<file path="src/rtl/keypad_pkg.sv">
// Shared constants, FSM encoding and key helpers for the keypad entry path.
package keypad_pkg;

    localparam int DIGITS = 6;
    localparam int NIB_W  = 4;

    localparam logic [3:0] KEY_BKSP = 4'd10;
    localparam logic [3:0] KEY_CLR  = 4'd11;
    localparam logic [3:0] KEY_ENT  = 4'd15;

    localparam logic [0:0] IDLE = 1'b0;
    localparam logic [0:0] HELD = 1'b1;

    function automatic logic one_hot(input logic [15:0] v);
        return (v != 16'd0) && ((v & (v - 16'd1)) == 16'd0);
    endfunction

    function automatic logic [3:0] key_idx(input logic [15:0] v);
        logic [3:0] r;
        r = '0;
        for (int i = 0; i < 16; i++)
            if (v[i]) r = 4'(i);
        return r;
    endfunction

endpackage

</file>
<file path="src/rtl/keypad_entry_ctrl_if.sv">
// Keypad input and display/commit output bundle of the entry controller.
interface keypad_entry_ctrl_if;
    import keypad_pkg::*;

    logic [15:0]      key_deb;
    logic [NIB_W-1:0] disp_data;
    logic             disp_blank;
    logic [5:0]       seg_sel;
    logic [2:0]       entry_cnt;
    logic [23:0]      value_out;
    logic             value_valid;
    logic             entry_err;

    modport master (
        output key_deb,
        input  disp_data, disp_blank, seg_sel,
        input  entry_cnt, value_out,
        input  value_valid, entry_err
    );

    modport slave (
        input  key_deb,
        output disp_data, disp_blank, seg_sel,
        output entry_cnt, value_out,
        output value_valid, entry_err
    );

endinterface

</file>
<file path="src/rtl/keypad_entry_ctrl_disp_scan.sv">
// Digit refresh: divider, position rotation and per-position nibble/blank.
module disp_scan #(
    parameter int CLK_HZ  = 50000000,
    parameter int SCAN_HZ = 1000
) (
    input  logic        clk,
    input  logic        rstn,
    input  logic [23:0] buffer,
    input  logic [2:0]  entry_cnt,
    output logic [5:0]  seg_sel,
    output logic [3:0]  disp_data,
    output logic        disp_blank
);
    import keypad_pkg::*;

    localparam int TC = CLK_HZ / SCAN_HZ - 1;
    localparam int DW = (TC > 0) ? $clog2(TC + 1) : 1;

    logic [DW-1:0] div;
    logic [2:0]    idx;
    logic [2:0]    nxt_idx;
    logic          tc_hit;

    always_comb begin
        tc_hit  = (div == DW'(TC));
        nxt_idx = idx;
        if (tc_hit)
            nxt_idx = (idx == 3'd5) ? 3'd0 : idx + 3'd1;
    end

    // Outputs follow nxt_idx so select, data and blank move together.
    always_ff @(posedge clk or negedge rstn) begin
        if (!rstn) begin
            div        <= '0;
            idx        <= '0;
            seg_sel    <= 6'b111110;
            disp_data  <= '0;
            disp_blank <= 1'b0;
        end else begin
            div        <= tc_hit ? '0 : div + DW'(1);
            idx        <= nxt_idx;
            seg_sel    <= ~(6'b000001 << nxt_idx);
            disp_data  <= buffer[{nxt_idx, 2'b00} +: NIB_W];
            disp_blank <= (nxt_idx >= entry_cnt) && (nxt_idx != 3'd0);
        end
    end

endmodule

</file>
<file path="src/rtl/keypad_entry_ctrl.sv">
// Key event FSM and 6-digit BCD entry buffer driving the scanned display.
module keypad_entry_ctrl #(
    parameter int CLK_HZ  = 50000000,
    parameter int SCAN_HZ = 1000,
    parameter int DIGITS  = 6
) (
    input  logic               clk,
    input  logic               rstn,
    keypad_entry_ctrl_if.slave bus
);
    import keypad_pkg::*;

    localparam logic [2:0] FULL = 3'(DIGITS);

    logic [0:0]  state;
    logic [23:0] buffer;
    logic [2:0]  cnt;
    logic [23:0] value;
    logic        vld;
    logic        err;
    logic        act;
    logic [3:0]  k;

    always_comb begin
        act = (state == IDLE) && one_hot(bus.key_deb);
        k   = key_idx(bus.key_deb);
    end

    always_ff @(posedge clk or negedge rstn) begin
        if (!rstn) begin
            state  <= IDLE;
            buffer <= '0;
            cnt    <= '0;
            value  <= '0;
            vld    <= 1'b0;
            err    <= 1'b0;
        end else begin
            vld <= 1'b0;
            err <= 1'b0;
            unique case (state)
                IDLE: if (bus.key_deb != 16'd0) state <= HELD;
                HELD: if (bus.key_deb == 16'd0) state <= IDLE;
            endcase
            if (act) begin
                unique case (1'b1)
                    (k <= 4'd9): begin
                        if (cnt < FULL) begin
                            buffer <= {buffer[19:0], k};
                            cnt    <= cnt + 3'd1;
                        end else begin
                            err <= 1'b1;
                        end
                    end
                    (k == KEY_BKSP): begin
                        if (cnt != 3'd0) begin
                            buffer <= {4'd0, buffer[23:4]};
                            cnt    <= cnt - 3'd1;
                        end
                    end
                    (k == KEY_CLR): begin
                        buffer <= '0;
                        cnt    <= '0;
                    end
                    (k == KEY_ENT): begin
                        value  <= buffer;
                        vld    <= 1'b1;
                        buffer <= '0;
                        cnt    <= '0;
                    end
                    default: ;
                endcase
            end
        end
    end

    assign bus.entry_cnt   = cnt;
    assign bus.value_out   = value;
    assign bus.value_valid = vld;
    assign bus.entry_err   = err;

    disp_scan #(
        .CLK_HZ  (CLK_HZ),
        .SCAN_HZ (SCAN_HZ)
    ) u_scan (
        .clk        (clk),
        .rstn       (rstn),
        .buffer     (buffer),
        .entry_cnt  (cnt),
        .seg_sel    (bus.seg_sel),
        .disp_data  (bus.disp_data),
        .disp_blank (bus.disp_blank)
    );

endmodule

</file>
<file path="src/flat_wrapper.sv">
// flat-port wrapper written by rule: the top's interface ports become plain ports
module keypad_entry_ctrl_flat import keypad_pkg::*;
#(
    parameter int CLK_HZ  = 50000000,
    parameter int SCAN_HZ = 1000,
    parameter int DIGITS  = 6
)
  (clk, rstn, bus_key_deb, bus_disp_data, bus_disp_blank, bus_seg_sel, bus_entry_cnt, bus_value_out, bus_value_valid, bus_entry_err);
  keypad_entry_ctrl_if bus_i ();
  input  logic clk;
  input  logic rstn;
  input wire logic [$bits(bus_i.key_deb)-1:0] bus_key_deb;
  output wire logic [$bits(bus_i.disp_data)-1:0] bus_disp_data;
  output wire logic [$bits(bus_i.disp_blank)-1:0] bus_disp_blank;
  output wire logic [$bits(bus_i.seg_sel)-1:0] bus_seg_sel;
  output wire logic [$bits(bus_i.entry_cnt)-1:0] bus_entry_cnt;
  output wire logic [$bits(bus_i.value_out)-1:0] bus_value_out;
  output wire logic [$bits(bus_i.value_valid)-1:0] bus_value_valid;
  output wire logic [$bits(bus_i.entry_err)-1:0] bus_entry_err;
  assign bus_i.key_deb = bus_key_deb;
  assign bus_disp_data = bus_i.disp_data;
  assign bus_disp_blank = bus_i.disp_blank;
  assign bus_seg_sel = bus_i.seg_sel;
  assign bus_entry_cnt = bus_i.entry_cnt;
  assign bus_value_out = bus_i.value_out;
  assign bus_value_valid = bus_i.value_valid;
  assign bus_entry_err = bus_i.entry_err;
  keypad_entry_ctrl #(.CLK_HZ(CLK_HZ), .SCAN_HZ(SCAN_HZ), .DIGITS(DIGITS)) u_core (.clk(clk), .rstn(rstn), .bus(bus_i));
endmodule
</file>
<file path="config.mk">
export PLATFORM = asap7
export DESIGN_NAME = keypad_entry_ctrl_flat
export DESIGN_NICKNAME = d
export VERILOG_FILES = /design/src/rtl/keypad_pkg.sv /design/src/rtl/keypad_entry_ctrl_if.sv /design/src/rtl/keypad_entry_ctrl_disp_scan.sv /design/src/rtl/keypad_entry_ctrl.sv /design/src/flat_wrapper.sv
export SDC_FILE = /design/constraint.sdc
export NUM_CORES = 1
export LEC_CHECK = 0
export BUFFER_PORTS_ARGS = -buffer_cell BUFx2_ASAP7_75t_R
export CORE_MARGIN = 3
export CORE_UTILIZATION = 55
export CORNER = TC
export DETAILED_ROUTE_END_ITERATION = 7
export PLACE_DENSITY = 0.77
export SETUP_SLACK_MARGIN = 50.0
export SYNTH_ARGS = -nofsm -noshare
export SYNTH_HDL_FRONTEND = slang
export SYNTH_SLANG_ARGS = --single-unit
</file>
<file path="constraint.sdc">
# times in ps, capacitances in fF
create_clock -name clk -period 785 [get_ports clk]
set_input_delay 157 -clock clk [delete_from_list [all_inputs] [get_ports clk]]
set_output_delay 157 -clock clk [all_outputs]
set_load 0.5 [all_outputs]
</file>
==> results of run 1 <==
-- metrics by stage --
step           total power [uW]  cells  setup slack, ps  util (%)  hold WS (ps)
6_report                    192    690              228      65.8          56.9
5_1_grt                     198    690              219      65.8          58.6
4_1_cts                     193    690              235      65.8          57.7
3_5_place_dp                113    674              168      64.3          58.6
3_3_place_gp                113    674              174      64.3          58.1
2_1_floorplan               108    561              282         -          56.2
-- Yosys cell counts (7+ instances only) --
library cell,number,area (um^2)
DFFASRHQNx1,84,31.8
INVx1,70,3.06
AOI21x1,41,4.78
OA21x2,32,3.27
AND4x1,30,3.06
OR3x1,29,2.54
BUFx2,19,1.39
NOR2x1,19,1.66
OA22x2,19,2.77
OR4x1,18,1.84
OR2x2,15,1.31
OAI21x1,13,1.52
AND2x2,10,0.875
OR5x1,9,1.05
OAI22x1,8,1.17
AND3x1,7,0.612
-- worst max-delay path: stages --
cell and delay [ps]:
BUFx2 22, OR4x1 56, OR5x1 70, AO22x1 34, OR5x1 87, OR3x1 124
AOI21x1 33
-- power groups by stage --
stage	clock network, uW	logic, uW	registers, uW
finish	82.5	14.5	95.4
global placement	0	14.1	98.5
detailed placement	0	14.4	98.5
global route	87.6	15.5	95.3
floorplan	0	9.14	98.5
CTS	83.5	14.4	95.4
-- worst max-delay path by stage --
| stage | startpoint | endpoint | slack (ps) | cells after the start |
|---|---|---|---|---|
| after global placement | bus_key_deb[1] | u_core.bus.value_out[7] | 174 | 7 |
| after global routing | bus_key_deb[1] | u_core.bus.value_out[15] | 219 | 7 |
| after CTS | bus_key_deb[1] | u_core.bus.value_out[11] | 235 | 7 |
| final | bus_key_deb[3] | u_core.bus.value_out[11] | 228 | 7 |
| after detailed placement | bus_key_deb[1] | u_core.bus.value_out[5] | 168 | 7 |
| after floorplan | bus_key_deb[15] | u_core.bus.entry_cnt[1] | 282 | 8 |
-- flip-flops by register name, indices dropped and copies added (netlist names) --
signal                    flops
u_core.u_scan.disp_data       4
u_core.buffer                24
u_core.bus.entry_err          1
u_core.u_scan.idx             3
u_core.u_scan.seg_sel         6
u_core.bus.value_out         24
u_core.bus.entry_cnt          3
u_core.bus.value_valid        1
u_core.u_scan.div            16
u_core.state                  1
u_core.u_scan.disp_blank      1
-- per-layer routing --
metal / GRT usage [%] / up-vias / wire length, um
M1: - / 1852 / -
M2: 12.4 / 2763 / 512
M3: 11.8 / 278 / 726
M4: 2.72 / 38 / 164
M5: 1.61 / 0 / 37
M6: 0 / 0 / 0
M7: 0 / - / 0
-- layout make-up --
cell class,count,area share (%)
Inverter,70,3.83
Timing Repair Buffer,62,5.75
Tap cell,80,2.92
Multi-Input combinational cell,294,40.7
Tie cell,84,4.60
Sequential cell,84,39.9
Clock buffer,16,2.34
-- logic make-up (layout without fill, tap and decap cells) --
kind of cell | after synthesis | count (layout) | share of synthesized area [%]
other | 1 | 84 | 0.0624
adder cells (fa/ha/maj) | 2 | 2 | 0.478
XOR/XNOR | 9 | 9 | 2.06
flip-flops | 84 | 84 | 45.4
AO/OA/AOI/OAI | 134 | 134 | 23.3
buffers and inverters | 99 | 148 | 8.21
AND/OR/NAND/NOR | 149 | 149 | 20.5
==> impl_metrics.yaml, run 1 <==
cells_and_area:
  diodes: 0
  final_area_um2: 79.9
  fillers: 686
  drive_gt1_share_pct: 28.4
  nets: 624
  regArea_um2: 31.8
  layout_common_cells: "DFFASRHQNx1, TIEHIx1, INVx1"
  syn2layout_area_growth_pct: 13.9
  multiInputGateArea_um2: 32.5
setup_path:
  crit_path_start_kind: "input port"
  cp_max_fo: 25
  reg2reg_depth: 6
  rrSetupSlack_ps: 389
  end_kind: "flip-flop"
  worst-setup-path-type: "input port to flip-flop"
  r2r-end: "u_core.bus.value_out[11]"
  reg2reg_from: "u_core.state"
  cp_data_required_time_ps: 827
  arrival_ps: 598
placed_design:
  finalWeightedCongestion: 0.567
  port_buffers: 57
  dp_hpwl_um: 1100
  dpl_cell_area_um2: 78.0
power_and_ir_drop:
  p_int_uw: 142
  p_leak_uw: 0.0663
  p_sw_share_pct: 26.4
  p_per_area_nw_per_um2: 2410
  ir_drop_mv: 1.45
  p_sw_uw: 50.8
  power_frac_seq_pct: 49.6
  clkPwrFrac_pct: 42.9
  p_comb_share_pct: 7.5
outcome:
  status: "finished clean"
timing:
  fin_crit_sh_pct: 70.9
  drv_slew: 0
  finalSetupViolCount: 0
  fmax_mhz: 1800
  fin_setup_tns_ps: 0
  relSlewSlack_pct: 17.8
  finalHoldViolations: 0
  fin_crit_ps: 557
  rsz0062_at_grt: "false"
  worst_pin_slew_ps: 263
  skew_ps: 4.39
worst_hold_path:
  worstHoldStart: "u_core.bus.value_out[17]"
  hold_depth: 1
  hp-class: "flip-flop to flip-flop"
  hold_end: "u_core.bus.value_out[17]"
clock_tree:
  root_buffer: "BUFx4"
  clk_path_buf_depth: 2
  cts_sinks: 84
  insertion_delay_ps: 65
  clk_pin_slew_ps: 23
  cts_resized: 0
  htreeDepth: 3
  cts_setup_buffers: 0
  cts_buffers: 9
  hold_buffers: 0
  tritoncts: "done"
detailed_routing:
  routed_via_density: 7.15
  dr.pass1.iters: 4
  ant_nets: 0
  drc_errors: 0
  wirelength_um: 1440
  wire_per_inst_um: 2.09
  drtIter0Drc: 206
  num_vias: 4931
floorplanning:
  rows: 40
  die_w_um: 17.3
  die_height_um: 17.3
  initial_utilization_pct: 57.8
  core_um2: 121
  die-area_um2: 299
  pin_count: 58
logic_synthesis:
  syn_area_per_cell_um2: 0.147
  async_flop_share_pct: 100
  syn_area_um2: 70.1
  yosys_most_used_dff: "DFFASRHQNx1"
  syn_inst: 478
  yosysWarnings: 1
  ys_seq_area_share_pct: 45.4
  ys_types: 38
  ys_ff_latch: 84
global_routing:
  grt_pass1_vias: 4512
  grt_overflow_total: 0
  grt_max_degree: 44
  grt_usage_pct: 5.86
  grt_pass1_wl_um: 2310
flow_run:
  max_cap_violations: 0
(Power assumes the default switching activity.)
==> inputs of run 2 (changes only) <==
--- a/config.mk
+++ b/config.mk
@@ -5,6 +5,7 @@
 export SDC_FILE = /design/constraint.sdc
 export NUM_CORES = 1
 export LEC_CHECK = 0
+export ABC_AREA = 1
 export BUFFER_PORTS_ARGS = -buffer_cell BUFx2_ASAP7_75t_R
 export CORE_MARGIN = 3
 export CORE_UTILIZATION = 55
==> constraint.sdc (replaced) <==
# times in ps, capacitances in fF
create_clock -name clk -period 543 [get_ports clk]
set_input_delay 108.6 -clock clk [delete_from_list [all_inputs] [get_ports clk]]
set_output_delay 108.6 -clock clk [all_outputs]
set_load 0.5 [all_outputs]
==> impl_metrics.yaml, run 2 <==
flow_run:
  max_cap_violations: 0
detailed_routing:
  drc_errors: 0
  wire_per_inst_um: 1.74
  dr.pass1.iters: 3
  wirelength_um: 1380
  drtIter0Drc: 107
  ant_nets: 0
  routed_via_density: 6.20
  num_vias: 4919
timing:
  rsz0062_at_grt: "false"
  finalHoldViolations: 0
  drv_slew: 0
  relSlewSlack_pct: 43.5
  hold_ws_ps: 54.5
  worst_pin_slew_ps: 181
  skew_ps: 4.84
  finalSetupViolCount: 0
  fin_crit_sh_pct: 76.2
  fin_crit_ps: 414
  fin_setup_tns_ps: 0
  fmax_mhz: 2420
setup_path:
  critPathSlowestCell: "BUFx3"
  cp_data_required_time_ps: 588
  r2r-end: "u_core.u_scan.disp_data[1]"
  worst-setup-path-type: "input port to flip-flop"
  reg2reg_from: "u_core.u_scan.div[14]"
  cp_max_fo: 27
  end_kind: "flip-flop"
  worst-path-buf-inv: 2
  critPathTopFamily: "simple AND/OR/NAND/NOR gates"
  reg2reg_depth: 11
  rrSetupSlack_ps: 157
  crit_top_cell: "NOR2x1"
  arrival_ps: 458
  crit_path_start_kind: "input port"
  slowest_delay_ps: 62
  crit_chain: "BUFx2 > NOR2x1 > NAND2x1 > NOR2x2 > NAND2x2 > NOR2x1 > OA21x2 > NAND3x1 > NOR2x1 > NAND2x2 > BUFx3 > OAI21x1 > NAND2x1"
clock_tree:
  clk_pin_slew_ps: 26
  root_buffer: "BUFx4"
  cts_setup_buffers: 0
  insertion_delay_ps: 65
  htreeDepth: 3
  cts_buffers: 9
  hold_buffers: 0
  cts_sinks: 84
  tritoncts: "done"
  cts_resized: 0
  clk_path_buf_depth: 2
global_routing:
  grt_usage_pct: 5.55
  grt_pass1_vias: 4681
  grt_pass1_wl_um: 2260
  grt_max_degree: 60
  grt_overflow_total: 0
outcome:
  status: "finished clean"
power_and_ir_drop:
  p_leak_uw: 0.0625
  ir_drop_mv: 1.31
  p_per_area_nw_per_um2: 2850
cells_and_area:
  drive_gt1_share_pct: 15.9
  syn2layout_area_growth_pct: 15.1
  layout_common_cells: "INVx1, NAND2x1, DFFASRHQNx1, TIEHIx1, OAI21x1"
  regArea_um2: 31.8
  fillers: 706
  nets: 725
  multiInputGateArea_um2: 36.0
  diodes: 0
  final_common_cell: "INVx1"
logic_synthesis:
  yosysWarnings: 1
  yosys-top-cells-count: "INVx1, NAND2x1, DFFASRHQNx1"
  synth_area_leaders: "DFFASRHQNx1, NAND2x1, OAI21x1"
  synth_top_area_cell: "DFFASRHQNx1"
  syn_area_um2: 74.2
  ys_seq_area_share_pct: 42.9
  yosys_most_used_dff: "DFFASRHQNx1"
  synth_top_area_share_pct: 42.9
  ys_ff_latch: 84
  syn_inst: 568
  yosysMostFrequentCell: "INVx1"
  ys_types: 25
  async_flop_share_pct: 100
  syn_area_per_cell_um2: 0.131
placed_design:
  finalWeightedCongestion: 0.528
  port_buffers: 57
  dp_hpwl_um: 1050
floorplanning:
  core_um2: 131
  initial_utilization_pct: 56.6
  die_w_um: 17.6
  die_height_um: 17.6
  pin_count: 58
  die-area_um2: 310
  rows: 42
worst_hold_path:
  hp-class: "input port to async pin"
run 2: layout make-up:
cell class,count,area share (%)
Multi-Input combinational cell,355,42.2
Sequential cell,84,37.3
Timing Repair Buffer,65,5.82
Inverter,107,5.48
Tie cell,84,4.30
Tap cell,84,2.87
Clock buffer,13,1.88
Clock inverter,2,0.205
run 2: kinds of logic (layout without fill, tap and decap cells):
logic type	count (synthesis)	in the layout	share of synthesized area, %
adders and majority gates	2	2	0.452
buffers and inverters	128	187	8.49
and+or+nand+nor	212	212	26.1
DFF	84	84	42.9
AOI/OAI and AO/OA	130	130	19.6
other	1	84	0.0590
xor gates and xnor gates	11	11	2.38
run 2: power breakdown:
| part | switching [uW] | total, uW | internal, uW |
|---|---|---|---|
| Clock | 61.4 | 118 | 56.4 |
| Combinational | 17.2 | 22.2 | 4.96 |
| Sequential | 0.00114 | 104 | 104 |
run 2: worst max path at each step:
| stage | slack, ps | start | depth (start not counted) | to |
|---|---|---|---|---|
| after detailed placement | 66 | bus_key_deb[1] | 13 | u_core.buffer[6] |
| after floorplan | 88 | bus_key_deb[6] | 12 | u_core.bus.entry_cnt[1] |
| after global placement | 79 | bus_key_deb[2] | 13 | u_core.buffer[19] |
| after global routing | 115 | bus_key_deb[1] | 13 | u_core.buffer[10] |
| final | 129 | bus_key_deb[1] | 13 | u_core.buffer[10] |
| after CTS | 136 | bus_key_deb[1] | 13 | u_core.buffer[18] |
run 2: per-layer routing:
| metal | vias up | global-route usage, % | routed length (um) |
|---|---|---|---|
| M1 | 1942 | - | - |
| M2 | 2708 | 11.9 | 515 |
| M3 | 230 | 11.4 | 692 |
| M4 | 39 | 1.91 | 129 |
| M5 | 0 | 1.69 | 47 |
| M6 | 0 | 0 | 0 |
| M7 | - | 0 | 0 |
run 2: stage by stage:
| step | util, % | total power [uW] | setup WS [ps] | cell area [um^2] | cells |
|---|---|---|---|---|---|
| after CTS | 65.2 | 245 | 136 | 85.4 | 794 |
| final | 65.2 | 244 | 129 | 85.4 | 794 |
| after global routing | 65.2 | 252 | 115 | 85.4 | 794 |
| after global placement | 63.8 | 129 | 79.1 | 83.6 | 779 |
| after floorplan | - | 121 | 88.0 | 77.8 | 651 |
| after detailed placement | 63.8 | 129 | 65.5 | 83.6 | 779 |
==> inputs of run 3 (changes only) <==
--- a/config.mk
+++ b/config.mk
@@ -8,10 +8,10 @@
 export ABC_AREA = 1
 export BUFFER_PORTS_ARGS = -buffer_cell BUFx2_ASAP7_75t_R
 export CORE_MARGIN = 3
-export CORE_UTILIZATION = 55
+export CORE_UTILIZATION = 54
 export CORNER = TC
 export DETAILED_ROUTE_END_ITERATION = 7
-export PLACE_DENSITY = 0.77
+export PLACE_DENSITY = 0.78
 export SETUP_SLACK_MARGIN = 50.0
 export SYNTH_ARGS = -nofsm -noshare
 export SYNTH_HDL_FRONTEND = slang
==> constraint.sdc (replaced) <==
# times in ps, capacitances in fF
create_clock -name clk -period 340 [get_ports clk]
set_input_delay 68 -clock clk [delete_from_list [all_inputs] [get_ports clk]]
set_output_delay 68 -clock clk [all_outputs]
set_load 0.5 [all_outputs]
==> impl_metrics.yaml, run 3 (synthesis results as in run 2) <==
floorplanning:
  rows: 42
  initial_utilization_pct: 56.1
  die-area_um2: 314
  die_w_um: 17.7
  die_height_um: 17.7
  core_um2: 132
  pin_count: 58
cells_and_area:
  utilization_pct: 75.9
  layout_common_cells: "INVx1, DFFASRHQNx1, TIEHIx1"
  final_common_cell: "INVx1"
  diodes: 0
  fillers: 588
  drive_gt1_share_pct: 31.7
  final_area_um2: 100
  nets: 819
  syn2layout_area_growth_pct: 35.2
clock_tree:
  hold_buffers: 0
  insertion_delay_ps: 67
  tritoncts: "done"
  clk_path_buf_depth: 2
  cts_sinks: 84
  htreeDepth: 3
  root_buffer: "BUFx4"
  clk_pin_slew_ps: 27
  cts_buffers: 9
global_routing:
  grt_usage_pct: 6.25
  grt_overflow_total: 0
  grt_pass1_vias: 5158
  grt_max_degree: 40
  grt_pass1_wl_um: 2580
setup_path:
  arrival_ps: 376
  crit_chain: "INVx1 > AND4x1 > AND3x1 > AND2x2 > NAND2x2 > NAND2x2 > INVx4 > NAND2x1 > AND3x1 > NOR2x1 > OAI21x1"
  cp_max_fo: 5
  critPathSlowestCell: "DFFASRHQNx1"
  crit_path_start_kind: "flip-flop"
  end_kind: "flip-flop"
  worst-setup-path-type: "flip-flop to flip-flop"
  slowest_delay_ps: 65
  cp_data_required_time_ps: 389
placed_design:
  port_buffers: 57
  dpl_cell_area_um2: 90.4
  dp_hpwl_um: 1200
  finalWeightedCongestion: 0.546
flow_run:
  max_cap_violations: 0
timing:
  fin_crit_sh_pct: 96.2
  relSlewSlack_pct: 66.0
  rsz0062_at_grt: "true"
  worst_pin_slew_ps: 109
  hold_ws_ps: 14.0
  finalSetupViolCount: 0
  finalHoldViolations: 0
  fin_setup_tns_ps: 0
  fin_crit_ps: 327
  fmax_mhz: 3060
  drv_slew: 0
  skew_ps: 5.10
power_and_ir_drop:
  p_per_area_nw_per_um2: 3820
  p_leak_uw: 0.0959
  ir_drop_mv: 2.09
detailed_routing:
  num_vias: 5487
  wirelength_um: 1630
  dr.pass1.iters: 3
  routed_via_density: 6.17
  drc_errors: 0
  drtIter0Drc: 122
  ant_nets: 0
  wire_per_inst_um: 1.84
worst_hold_path:
  hp-class: "input port to async pin"
outcome:
  status: "finished clean"
-- run 3: per-stage QoR --
step / total power [uW] / worst slack, ps / instances
floorplan: 195 / -55.4 / 651
global placement: 216 / -17.2 / 834
detailed placement: 216 / -23.1 / 834
CTS: 384 / 16.9 / 877
global route: 396 / 1.63 / 889
finish: 384 / 12.9 / 889
-- run 3: cell type report --
cell class              instances  area (um^2)  share of cell area, %
clock buffers                  11         1.17                   1.16
clock inverters                 5        0.437                  0.436
inverters                     107         4.78                   4.77
multi-input cells             355         38.8                   38.7
flip-flops and latches         84         31.8                   31.7
well taps                      84         2.45                   2.44
tie cells                      84         3.67                   3.66
repair buffers                159         17.2                   17.1
-- run 3: worst paths after layout --
path / startpoint / to / slack, ps / depth (start not counted)
min: rstn / u_core.u_scan.seg_sel[0] / 14 / 1
max reg2reg: u_core.u_scan.div[14] / u_core.u_scan.disp_data[0] / 13 / 11
max: u_core.u_scan.div[14] / u_core.u_scan.disp_data[0] / 13 / 11
max in group asynchronous: rstn / u_core.u_scan.div[0] / 227 / 2
min in group clk: u_core.bus.value_out[7] / u_core.bus.value_out[7] / 68 / 2
min reg2reg: u_core.bus.value_out[7] / u_core.bus.value_out[7] / 68 / 2
-- run 3: where the power goes --
part	switching [uW]	leakage, uW	internal, uW	total, uW
clock	105	0.00189	67.6	173
sequential	0.00182	0.0124	166	166
combinational	30.0	0.0816	14.8	44.9
-- run 3: worst max-delay path: cells and delay by family, from the launching register on --
| family | cells | cell delay, ps |
|---|---|---|
| flops | 1 | 65 |
| buf+inv | 2 | 34 |
| simple gates | 8 | 193 |
| compound gates | 1 | 14 |
-- run 3: per-layer routing --
| layer | GRT usage [%] | part of all wire (%) | up-vias | wire length, um |
|---|---|---|---|---|
| M1 | - | - | 2130 | - |
| M2 | 13.3 | 35 | 2999 | 568 |
| M3 | 12.9 | 52 | 312 | 842 |
| M4 | 2.55 | 11 | 46 | 181 |
| M5 | 1.50 | 2.4 | 0 | 40 |
| M6 | 0 | 0 | 0 | 0 |
| M7 | 0 | 0 | - | 0 |
-- run 3: what timing repair did --
item,in CTS,in global routing
pin swaps,34,29
setup buffers,20,9
gates resized for setup,41,34
endpoints found under the hold margin,0,0
cloned,7,3
setup endpoints to repair,41,70
